$ cat config.mk
export PLATFORM = ihp-sg13g2
export DESIGN_NAME = pc_sequencer
export DESIGN_NICKNAME = d
export VERILOG_FILES = /design/src/rtl/pc_pkg.sv /design/src/rtl/pc_ras.sv /design/src/rtl/pc_sequencer.sv
export SDC_FILE = /design/constraint.sdc
export NUM_CORES = 1
export LEC_CHECK = 0
export BUFFER_PORTS_ARGS = -buffer_cell sg13g2_buf_2
export CORE_MARGIN = 22
export CORE_UTILIZATION = 53
export CTS_CLUSTER_DIAMETER = 150
export DETAILED_ROUTE_END_ITERATION = 16
export PLACE_DENSITY = 0.89
export SYNTH_ARGS = -nofsm -noshare
export SYNTH_HDL_FRONTEND = slang
export SYNTH_HIERARCHICAL = 1
export SYNTH_SLANG_ARGS = --single-unit
$ cat constraint.sdc
create_clock -name clk -period 3.5 [get_ports clk]
set_input_delay 0.35 -clock clk [delete_from_list [all_inputs] [get_ports clk]]
set_output_delay 0.35 -clock clk [all_outputs]
set_load 0.03 [all_outputs]
$ cat src/rtl/pc_pkg.sv
// Shared definitions for the PC sequencer: next-PC select codes and default parameter values.
// The return-address stack is built only when PC_SEQUENCER_RAS_EN is defined.
package pc_pkg;

    typedef enum logic [2:0] {
        SEL_HOLD,
        SEL_INC,
        SEL_BR,
        SEL_JMP,
        SEL_RET
    } next_sel_t;

    localparam int DEF_PC_WIDTH  = 13;
    localparam int DEF_PC_INC    = 1;
    localparam int DEF_RESET_VEC = 0;
    localparam int DEF_RAS_DEPTH = 4;

endpackage

$ cat src/rtl/pc_ras.sv
// Return-address stack: circular buffer addressed by a write pointer, with an occupancy count.
// A push onto a full stack overwrites the oldest entry; a pop from an empty stack only flags an error.
module pc_ras
    import pc_pkg::*;
#(
    parameter int WIDTH = DEF_PC_WIDTH,
    parameter int DEPTH = DEF_RAS_DEPTH
) (
    input  logic             clk,
    input  logic             rst,
    input  logic             push,
    input  logic             pop,
    input  logic [WIDTH-1:0] push_data,
    output logic [WIDTH-1:0] top,
    output logic             empty,
    output logic             full,
    output logic             err
);

    localparam int PTR_W = $clog2(DEPTH);
    localparam int CNT_W = $clog2(DEPTH + 1);

    logic [WIDTH-1:0] mem [DEPTH];
    logic [PTR_W-1:0] wr_ptr;
    logic [CNT_W-1:0] count;

    assign empty = (count == '0);
    assign full  = (count == CNT_W'(DEPTH));
    assign top   = mem[wr_ptr - PTR_W'(1)];

    // Entry storage carries no reset; contents are invisible while the count is zero.
    always_ff @(posedge clk) begin
        if (push) begin
            mem[wr_ptr] <= push_data;
        end
    end

    always_ff @(posedge clk) begin
        if (rst) begin
            wr_ptr <= '0;
            count  <= '0;
            err    <= 1'b0;
        end else begin
            err <= (push && full) || (pop && empty);
            if (push) begin
                wr_ptr <= wr_ptr + PTR_W'(1);
                if (!full) begin
                    count <= count + CNT_W'(1);
                end
            end else if (pop && !empty) begin
                wr_ptr <= wr_ptr - PTR_W'(1);
                count  <= count - CNT_W'(1);
            end
        end
    end

endmodule

$ cat src/rtl/pc_sequencer.sv
// Program counter sequencer with increment, relative branch, absolute jump, call and return.
// Define PC_SEQUENCER_RAS_EN to build the return-address stack; otherwise call is a plain jump.
module pc_sequencer
    import pc_pkg::*;
#(
    parameter int PC_WIDTH  = DEF_PC_WIDTH,
    parameter int PC_INC    = DEF_PC_INC,
    parameter int RESET_VEC = DEF_RESET_VEC,
    parameter int RAS_DEPTH = DEF_RAS_DEPTH
) (
    input  logic                clk,
    input  logic                rst,
    input  logic                stall,
    input  logic                branch_en,
    input  logic [PC_WIDTH-1:0] branch_off,
    input  logic                jump_en,
    input  logic [PC_WIDTH-1:0] jump_target,
    input  logic                call_en,
    input  logic                ret_en,
    output logic [PC_WIDTH-1:0] pc,
    output logic [PC_WIDTH-1:0] pc_plus,
    output logic                ras_empty,
    output logic                ras_full,
    output logic                ras_err
);

    next_sel_t           sel;
    logic [PC_WIDTH-1:0] ras_top;

    assign pc_plus = pc + PC_WIDTH'(PC_INC);

`ifdef PC_SEQUENCER_RAS_EN
    logic ras_push;
    logic ras_pop;

    pc_ras #(
        .WIDTH (PC_WIDTH),
        .DEPTH (RAS_DEPTH)
    ) u_ras (
        .clk       (clk),
        .rst       (rst),
        .push      (ras_push),
        .pop       (ras_pop),
        .push_data (pc_plus),
        .top       (ras_top),
        .empty     (ras_empty),
        .full      (ras_full),
        .err       (ras_err)
    );

    // A return on an empty stack still requests a pop so the stack can flag the underflow.
    always_comb begin
        sel      = SEL_INC;
        ras_push = 1'b0;
        ras_pop  = 1'b0;
        if (stall) begin
            sel = SEL_HOLD;
        end else if (ret_en) begin
            ras_pop = 1'b1;
            sel     = ras_empty ? SEL_INC : SEL_RET;
        end else if (call_en) begin
            ras_push = 1'b1;
            sel      = SEL_JMP;
        end else if (jump_en) begin
            sel = SEL_JMP;
        end else if (branch_en) begin
            sel = SEL_BR;
        end
    end
`else
    logic unused_ret;

    assign unused_ret = ret_en;
    assign ras_top    = pc_plus;
    assign ras_empty  = 1'b1;
    assign ras_full   = 1'b0;
    assign ras_err    = 1'b0;

    always_comb begin
        sel = SEL_INC;
        if (stall) begin
            sel = SEL_HOLD;
        end else if (call_en || jump_en) begin
            sel = SEL_JMP;
        end else if (branch_en) begin
            sel = SEL_BR;
        end
    end
`endif

    always_ff @(posedge clk) begin
        if (rst) begin
            pc <= PC_WIDTH'(RESET_VEC);
        end else begin
            case (sel)
                SEL_HOLD: pc <= pc;
                SEL_BR:   pc <= pc_plus + branch_off;
                SEL_JMP:  pc <= jump_target;
                SEL_RET:  pc <= ras_top;
                default:  pc <= pc_plus;
            endcase
        end
    end

endmodule

* Yosys cells after proc, flatten, opt, wreduce, memory -nomap -nowiden
Cells that the tools add are included.
** Cells by class
- Add/subtract/negate cells :: 2
- Multipliers :: 0
- Divide/modulo/power cells :: 0
- Magnitude comparators :: 0
- Equality and inequality tests :: 2
- Shift operators :: 0
- Mux-type cells :: 4
- Bitwise gates (word level) :: 0
- Reduce and logical (&&, ||, !) cells :: 2
** Operators with widths (count)
- 13-bit one-hot mux with 3 select lines :: 1
- 13-bit by 1-bit adder with 13-bit output, second input constant :: 1
- 13-bit adder :: 1
- 3-bit by 2-bit equality test with 1-bit output, second input constant :: 2
- 2-bit 2-to-1 mux :: 3
- 3-bit logical NOT :: 1
- 1-bit logical OR :: 1
** Storage, ports and cells
- Register bits :: 13
- Latch bits :: 0
- Memory bits (writable) :: 0
- Memory bits (read-only) :: 0
- Output and inout port bits :: 29
- Memories kept :: 0

* Longest topological paths before layout
Gate-level depths: netlist of the first run.
- Word-level depth :: 5
- Mapped depth :: 14
- Gate-level depth less buffers :: 11

* Worst setup path after synthesis of the first run
OpenSTA, ideal clock, no wires.
- Kind :: register to register
- Start point :: register pc[2]
- End point :: register pc[11]
- Setup time :: 125 ps
- Arrival :: 1933 ps
- Data required time :: 3375 ps
- Path slack :: 1442 ps
- Stages on the path, launching flop included :: 14
- Buffers on the path :: 3
- Clock period less this slack :: 2058 ps
- Path through :: dfrbpq_1 > buf_8 > nand4_1 > buf_4 > nor4_2 > xor2_1 > and2_1 > buf_2 > a21oi_1 > nand2_1 > or3_2 > and3_1 > a221oi_1 > o21ai_1
** On the way
- Word-level cells in the longest chain between the ends :: 3
** Ends and longest elaborated chain
- start: declaration :: line pc_sequencer.sv:20 : output logic [PC_WIDTH-1:0] pc,
- start signal: assignment :: line pc_sequencer.sv:93 : pc <= PC_WIDTH'(RESET_VEC);
- start signal: assignment :: line pc_sequencer.sv:96 : SEL_HOLD: pc <= pc;
- start signal: assignment :: line pc_sequencer.sv:97 : SEL_BR: pc <= pc_plus + branch_off;
- 13-bit by 1-bit adder with 13-bit output :: line pc_sequencer.sv:30 : assign pc_plus = pc + PC_WIDTH'(PC_INC);
- net pc_plus[9] :: line pc_sequencer.sv:21 : output logic [PC_WIDTH-1:0] pc_plus,
- 13-bit adder :: line pc_sequencer.sv:97
- 13-bit one-hot mux with 3 select lines :: line pc_sequencer.sv:95 : case (sel)
The timed path passes the listed nets, and every way through them passes these cells.
A chain may end at the register's enable or synchronous reset.

* Final worst setup path of the first run
- Start point :: register pc[3]
- End point :: register pc[11]
** On the way
- Word-level cells in the longest chain between the ends :: 3
** Ends and longest elaborated chain (line)
- 13-bit by 1-bit adder with 13-bit output * :: pc_sequencer.sv:30
- 13-bit adder :: pc_sequencer.sv:97
- 13-bit one-hot mux with 3 select lines * :: pc_sequencer.sv:95
Mark *: on every way between the ends. The rest lies on a longest branch, timed or not.

==> impl_metrics.csv, run 1 <==
group,metric,value,unit
status,status,"finished clean",
timing,hold_viol_final,0,
critical_path,worst-setup-path-type,"reg -> reg",
timing,fmax,0.4077,GHz
layout,drive_above_1_share,18.62,%
clock_network,cts_tree,"built",
die,die_y,126.0,µm
placement,gp_congestion,0.5130,
timing,tns,0,ps
layout,synthToLayoutAreaGrowth,15.39,%
route,drt-total-wl,8.095,mm
grt,grt_max_degree,9,
die,start_util,54.96,%
route,ant_nets,0,
clock_network,cts.sinks,13,
critical_path,worstPathArrival,2520,ps
yosys,synthCells,302,
layout,top_register,"pc",
placement,dp_hpwl,6.865,mm
critical_path,worstSetupEndpointType,"flip-flop",
critical_path,cpPeakStageDelay,430,ps
timing,period_share,70.08,%
yosys,synth.distinct_cells,36,
clock_network,clk_latency,180,ps
clock_network,htree_levels,1,
critical_path,crit_top_cell,"nand2_1",
route,route.vias.total,2223,
clock_network,cts_root_buf,"buf_4",
yosys,synth_top_area_share,17.89,%
die,core_area,6477,µm²
yosys,synth-main-ff-cell,"dfrbpq_1",
hold_path,hold_path_class,"reg -> reg",
yosys,ys_warn_count,3,
yosys,syn-mean-instance-area,11.79,µm²
timing,drv_slew,0,
yosys,yosysMostFrequentCell,"nand2_1",
critical_path,worstPathMaxFanout,7,
grt,grt_remaining_overflow,0,
yosys,synthMuxAreaShare,2.141,%
route,wl_per_cell,21.53,µm
critical_path,worst_ep_required_time,3560,ps
route,drc,0,
yosys,synthTopCellsByArea,"dfrbpq_1, o21ai_1, xnor2_1",
critical_path,crit_start,"pc[3]",
die,rows,21,
pwr,power,0.4616,mW
clock_network,post-cts-setup-buffer-count,0,
timing,slew_headroom,81.00,%
layout,final_util,63.42,%
route,first_pass_iters,4,
yosys,synth_compound_area_share,24.30,%
clock_network,hold_buffers,0,
yosys,synth_area,3560,µm²
critical_path,crit_path_start_kind,"flip-flop",
route,vias_per_cell,5.912,
yosys,synth-simple-area-share,35.07,%
timing,skew,0.3640,ps
timing,min_period,2453,ps
yosys,synth_common_cells,"nand2_1, o21ai_1, nor2_1",
die,dieArea,15860,µm²
yosys,synth_comb_area_leader,"simple AND/OR/NAND/NOR gates",
pwr,powerDensity,112.4,nW/µm²
layout,reg.largest.list,"pc x13",
clock_network,cts_resized,0,
pwr,power.leakage,166.7,nW
die,ioPinCount,62,
die,die_w,126.0,µm
pwr,ir_worst_vdd,0.0006905,V
placement,io_buffers,57,
layout,antenna_cells,0,
timing,setup_violations,0,
grt,grt_use_total,6.837,%
die,tap_cells,0,
yosys,ys_ff_latch,13,
clock_network,clkSlewWorstSetupHoldPaths,50,ps
yosys,yosys.area.top_type,"dfrbpq_1",
critical_path,crit_chain,"nand4_1 -> nor4_2 -> nand2_1 -> xor2_1 -> inv_1 -> buf_1 -> a21oi_1 -> nand2_1 -> or3_2 -> and3_1 -> a221oi_1 -> o21ai_1",
critical_path,worst_path_max_delay_cell,"nand4_1",
timing,rsz0062_at_grt,"false",
timing,drv_fanout,0,
job,cap_violations,0,
yosys,yosys.area_share.xor_xnor,9.787,%
grt,grt_pass1_vias,2135,
layout,final_nets,410,
route,drtIter0Drc,143,
timing,worstMarginPinSlew,476.4,ps
timing,timing.hold.ws,340.4,ps
grt,antenna_found_initial,0,
clock_network,numCtsBuffers,3,
layout,largest_reg_flops,13,
critical_path,path_buf_inv,2,
clock_network,max-clock-path-buffers,2,
critical_path,crit_family,"simple AND/OR/NAND/NOR gates",
yosys,ys_seq_area_share,17.89,%
hold_path,hold_start,"pc[1]",
grt,grt_pass1_wl,12.65,mm
critical_path,r2r-start,"pc[3]",
[cells by family (layout without fill, tap and decap cells)]
family	after synthesis	in the layout
AND/OR/NAND/NOR	136	136
flip-flops	13	13
AO/OA/AOI/OAI	83	83
multiplexers	4	4
other	2	16
buffers and inverters	40	100
XOR/XNOR	24	24
[where the power goes]
group	switching (mW)	internal (mW)	total [mW]
clock network	0.0359	0.0326	0.0686
registers	0.00742	0.212	0.220
logic	0.103	0.0698	0.173
[metal layers]
layer / part of all wire (%) / wire length, µm / vias to the layer above / GRT usage (%)
Metal4: 5.1 / 413 / 2 / 0.1491
Metal5: 0.037 / 3 / - / 0
Metal2: 55 / 4475 / 956 / 18.55
Metal1: - / - / 1189 / -
Metal3: 40 / 3203 / 76 / 9.795
[cell usage in the layout (no fill, tap or decap), drive strengths merged]
cell	n
tiehi	14
xor2	6
xnor2	18
nor4	3
nand3b	3
nand4	2
nor3	8
nand3	19
or3	6
o21ai	29
dfrbpq	13
a221oi	10
a22oi	10
nor2b	4
nand2	31
or2	8
and4	3
and3	6
a21oi	23
a21o	11
nor2	25
nand2b	6
tielo	2
inv	19
buf	81
mux2	4
and2	12
[final cells by class]
| type | instances | area (µm²) |
|---|---|---|
| inverters | 18 | 97.98 |
| clock inverters | 1 | 5.443 |
| multi-input cells | 247 | 2538 |
| clock buffers | 3 | 43.55 |
| tie cells | 16 | 116.1 |
| flip-flops and latches | 13 | 636.9 |
| repair buffers | 78 | 669.5 |
| fillers | 364 | 2370 |
[worst paths after layout]
| check | cells past startpoint | slack [ps] | endpoint |
|---|---|---|---|
| max | 12 | 1050 | pc[11] |
| min | 2 | 340 | pc[1] |
| min reg2reg | 2 | 340 | pc[1] |
| max reg2reg | 12 | 1050 | pc[11] |
[per-stage QoR]
step,instance area [µm²],instances,setup WS (ps)
after CTS,4108,376,1085
after global routing,4108,376,888.0
after floorplan,3661,316,1442
after global placement,4059,372,1199
after detailed placement,4059,372,1119
final,4108,376,1047
[worst register-to-register path, stage by stage, from the launching register on]
cell and delay [ps]:
dfrbpq_1 240, nand4_1 430, nor4_2 280, nand2_1 110
xor2_1 250, inv_1 180, buf_1 160, a21oi_1 100
nand2_1 60, or3_2 170, and3_1 90, a221oi_1 160
o21ai_1 90
(Power assumes the default switching activity.)
==> run 2: changes to the inputs <==
==> constraint.sdc (replaced) <==
create_clock -name clk -period 2.5 [get_ports clk]
set_input_delay 0.25 -clock clk [delete_from_list [all_inputs] [get_ports clk]]
set_output_delay 0.25 -clock clk [all_outputs]
set_load 0.03 [all_outputs]
==> run 2 against run 1 <==
Die area stayed put. Worst hold slack worse by 35 ps. Largest cell class unchanged. Non-clock buffer count down 1. Critical endpoint unchanged. Final cell count is 0.27% lower. Maximum frequency up 6.6%. Global-route usage grew 0.22 points. Setup slack worse by 850 ps. Clock power grew 43%. First-iteration DRC count increased by 24%. Register-to-register slack worse by 850 ps. Critical path depth did not move. Routed wire length is 5.6% higher.
==> impl_metrics.csv, run 2 (synthesized netlist as in run 1, its figures left out) <==
group,metric,value,unit
status,status,"finished clean",
route,drtIter0Drc,178,
grt,grt_remaining_overflow,0,
critical_path,rrSetupSlack,200,ps
pwr,powerDensity,158.5,nW/µm²
timing,worstMarginPinSlew,451.5,ps
layout,reg.largest.list,"pc x13",
layout,antenna_cells,0,
route,route.metal4.wl,501,µm
critical_path,worstPathMaxFanout,7,
clock_network,post-cts-setup-buffer-count,0,
hold_path,hold_path_class,"in -> reg",
job,cap_violations,0,
grt,antenna_found_initial,0,
clock_network,cts.sinks,13,
timing,drv_fanout,0,
layout,top_register,"pc",
critical_path,ff2ff_path_depth,12,
clock_network,cts_resized,0,
layout,largest_reg_flops,13,
route,top_layer,"Metal4",
grt,grt_max_degree,9,
placement,pre_cts_ws,225.0,ps
die,tap_cells,0,
die,start_util,54.96,%
timing,tns,0,ps
pwr,power.leakage,165.0,nW
critical_path,worst_ep_required_time,2570,ps
route,drc,0,
grt,grt_use_total,7.056,%
layout,drive_above_1_share,18.67,%
clock_network,clk_latency,180,ps
critical_path,crit_path_start_kind,"flip-flop",
die,core_area,6477,µm²
layout,instances_no_fill,375,
layout,layout_common_cells,"buf_2, nand2_1, o21ai_1",
placement,gp_congestion,0.5041,
route,metal2_length,4.823,mm
route,route.metal3.wl,3.220,mm
pwr,ir_worst_vdd,0.002167,V
hold_path,hold_path_end,"pc[7]",
timing,hold_viol_final,0,
layout,final_nets,409,
layout,final_util,63.31,%
clock_network,hold_buffers,0,
hold_path,hold_start,"jump_target[7]",
timing,setup_violations,0,
timing,rsz0062_at_grt,"false",
route,vias_per_cell,6.005,
die,die_w,126.0,µm
timing,drv_slew,0,
route,drt-total-wl,8.545,mm
clock_network,cts_root_buf,"buf_4",
critical_path,r2r-end,"pc[11]",
die,rows,21,
clock_network,clkSlewWorstSetupHoldPaths,50,ps
critical_path,worstSetupEndpointType,"flip-flop",
layout,final_common_cell,"buf_2",
route,first_pass_iters,4,
route,route.vias.total,2252,
critical_path,worst-setup-path-type,"reg -> reg",
placement,dp_hpwl,7.219,mm
route,ant_nets,0,
grt,grt_pass1_vias,2071,
timing,setup_ws,198.4,ps
die,dieArea,15860,µm²
timing,timing.hold.ws,305.6,ps
critical_path,worstPathArrival,2370,ps
grt,grt_pass1_wl,12.93,mm
clock_network,cts_tree,"built",
clock_network,numCtsBuffers,3,
clock_network,max-clock-path-buffers,2,
placement,io_buffers,57,
hold_path,whs_path_depth,3,
timing,fmax,0.4345,GHz
timing,skew,2.013,ps
die,die_y,126.0,µm
timing,slew_headroom,81.99,%
layout,synthToLayoutAreaGrowth,15.19,%
route,wl_per_cell,22.79,µm
clock_network,htree_levels,1,
placement,dp_cells,371,
critical_path,r2r-start,"pc[0]",
timing,period_share,92.06,%
timing,min_period,2302,ps
die,ioPinCount,62,
## run 2: cell count changes in the layout (fill, tap and decap cells not counted), sizes merged
cell	before	now
buf	81	80
## run 2: cell type report
class	count	area, µm²
tie	16	116.1
inverter	18	97.98
clock inverter	1	5.443
timing repair buffer	77	662.3
fill	384	2377
multi-input combinational	247	2538
sequential	13	636.9
clock buffer	3	43.55
## run 2: worst max-delay path by stage
| stage | start | end | slack, ps |
|---|---|---|---|
| 2_1_floorplan | pc[2] | pc[11] | 440 |
| 3_3_place_gp | pc[1] | pc[11] | 300 |
| 3_5_place_dp | pc[0] | pc[11] | 220 |
| 4_1_cts | pc[0] | pc[11] | 220 |
| 5_1_grt | pc[0] | pc[11] | 70 |
| 6_report | pc[0] | pc[11] | 200 |
## run 2: per-stage QoR
stage | total power [mW] | area [µm²]
global route | 0.6812 | 4101
detailed placement | 0.5547 | 4052
finish | 0.6499 | 4101
floorplan | 0.4864 | 3661
CTS | 0.6527 | 4101
global placement | 0.5456 | 4052
## run 2: power breakdown
group / internal [mW] / switching (mW) / total [mW]
clock: 0.0457 / 0.0520 / 0.0978
sequential: 0.297 / 0.0122 / 0.309
combinational: 0.0972 / 0.146 / 0.243
## run 2: metal layers
layer	up-vias	global-route usage, %
Metal1	1197	-
Metal2	973	20.16
Metal3	82	9.300
Metal4	0	0.2087
Metal5	-	0
## run 2: critical path: stages, from the launching register on
cell      delay [ps]
dfrbpq_1         260
nand4_1          150
buf_1            180
mux2_1           170
a22oi_1           80
a221oi_1         210
nand2_1           90
a221oi_1         400
buf_1            230
o21ai_1           90
and4_1           100
a221oi_1         140
o21ai_1           80
==> run 3: changes to the inputs <==
--- a/config.mk
+++ b/config.mk
@@ -11,6 +11,7 @@
 export CTS_CLUSTER_DIAMETER = 150
 export DETAILED_ROUTE_END_ITERATION = 16
 export PLACE_DENSITY = 0.89
+export RECOVER_POWER = 100
 export SYNTH_ARGS = -nofsm -noshare
 export SYNTH_HDL_FRONTEND = slang
 export SYNTH_HIERARCHICAL = 1
==> run 3 against run 2 <==
Register-to-register slack about the same. Clock skew about the same. Design area down 1.2%. Via count up 1.2%. Global-route usage unchanged. Critical path depth unchanged. Critical path type unchanged. Non-clock buffer count unchanged.
==> impl_metrics.csv, run 3 (synthesized netlist as in run 1, its figures left out) <==
group,metric,value,unit
clock_network,cts_root_buf,"buf_4",
critical_path,cpPeakStageDelay,400,ps
grt,grt_remaining_overflow,0,
clock_network,cts.sinks,13,
clock_network,clkSlewWorstSetupHoldPaths,50,ps
route,vias_per_cell,6.077,
pwr,ir_worst_vdd,0.002164,V
pwr,powerDensity,158.5,nW/µm²
critical_path,crit_chain,"nand4_1 -> buf_1 -> mux2_1 -> a22oi_1 -> a221oi_1 -> nand2_1 -> a221oi_1 -> buf_1 -> o21ai_1 -> and4_1 -> a221oi_1 -> o21ai_1",
clock_network,post-cts-setup-buffer-count,0,
critical_path,worstPathMaxFanout,7,
die,rows,21,
route,drtIter0Drc,165,
clock_network,numCtsBuffers,3,
grt,grt_use_total,7.056,%
layout,final_common_cell,"buf_1",
timing,setup_violations,0,
placement,place_area,4052,µm²
critical_path,worst_ep_required_time,2570,ps
route,drc,0,
route,route.metal4.wl,468,µm
timing,worstMarginPinSlew,449.8,ps
critical_path,worst-setup-path-type,"reg -> reg",
placement,dp_hpwl,7.219,mm
status,status,"finished clean",
route,route.metal3.wl,3.256,mm
grt,antenna_found_initial,0,
pwr,power.leakage,163.7,nW
timing,tns,0,ps
layout,antenna_cells,0,
clock_network,hold_buffers,0,
layout,final_nets,409,
critical_path,crit_path_start_kind,"flip-flop",
clock_network,htree_levels,1,
die,dieArea,15860,µm²
layout,top_register,"pc",
clock_network,clk_latency,180,ps
timing,drv_slew,0,
grt,grt_max_degree,9,
clock_network,cts_tree,"built",
timing,timing.hold.ws,307.0,ps
die,ioPinCount,62,
job,cap_violations,0,
layout,drive_above_1_share,11.73,%
die,core_area,6477,µm²
layout,largest_reg_flops,13,
timing,fmax,0.4348,GHz
route,first_pass_iters,4,
placement,pre_cts_ws,225.0,ps
timing,drv_fanout,0,
route,metal2_length,4.799,mm
layout,reg.largest.list,"pc x13",
die,die_w,126.0,µm
timing,slew_headroom,82.06,%
timing,rsz0062_at_grt,"false",
clock_network,cts_resized,0,
timing,period_share,92.01,%
layout,layout_common_cells,"buf_1, nand2_1, buf_2",
critical_path,worstSetupEndpointType,"flip-flop",
die,start_util,54.96,%
placement,io_buffers,57,
die,die_y,126.0,µm
critical_path,worst_path_max_delay_cell,"a221oi_1",
timing,min_period,2300,ps
grt,grt_pass1_vias,2071,
placement,gp_congestion,0.5041,
layout,finish.instance_area,4053,µm²
timing,skew,1.524,ps
grt,grt_pass1_wl,12.93,mm
layout,synthToLayoutAreaGrowth,13.86,%
die,tap_cells,0,
critical_path,worstPathArrival,2370,ps
clock_network,max-clock-path-buffers,2,
route,drt-total-wl,8.524,mm
route,route.vias.total,2279,
route,ant_nets,0,
timing,hold_viol_final,0,
route,wl_per_cell,22.73,µm
hold_path,hold_path_class,"in -> reg",
critical_path,crit_top_cell,"a221oi_1",
timing,setup_ws,199.9,ps
[run 3: metrics by stage]
step                util, %  power, mW  instances
CTS                   63.31     0.6527        375
finish                62.58     0.6426        375
floorplan                 -     0.4864        316
detailed placement    62.55     0.5547        371
global placement      62.55     0.5456        371
global route          62.58     0.6750        375
[run 3: layout make-up]
cell class | count | area (µm²)
multi-input combinational | 247 | 2538
inverter | 18 | 97.98
tie | 16 | 116.1
fill | 395 | 2424
clock buffer | 3 | 43.55
timing repair buffer | 77 | 615.1
clock inverter | 1 | 5.443
sequential | 13 | 636.9
[run 3: final timing paths]
kind | start | endpoint | slack, ps | depth (start not counted)
worst min-delay path | jump_target[7] | pc[7] | 310 | 3
worst max register to register | pc[0] | pc[11] | 200 | 12
worst max-delay path | pc[0] | pc[11] | 200 | 12
worst min register to register | pc[1] | pc[1] | 380 | 2
[run 3: power by group]
part	switching (mW)	internal, mW	total, mW
registers	0.0121	0.297	0.309
clock network	0.0511	0.0457	0.0969
logic	0.145	0.0912	0.236
[run 3: layer usage]
metal	track usage [%]	vias up	share of wire (%)
Metal1	-	1199	-
Metal2	20.16	984	56
Metal3	9.300	96	38
Metal4	0.2087	0	5.5
Metal5	0	-	0
[run 3: critical path: cells and delay by family, from the launching register on]
family                 cells  cell delay (ps)
DFF                        1              260
muxes                      1              170
AOI/OAI and AO/OA          6             1010
buffers and inverters      2              410
and+or+nand+nor            3              330
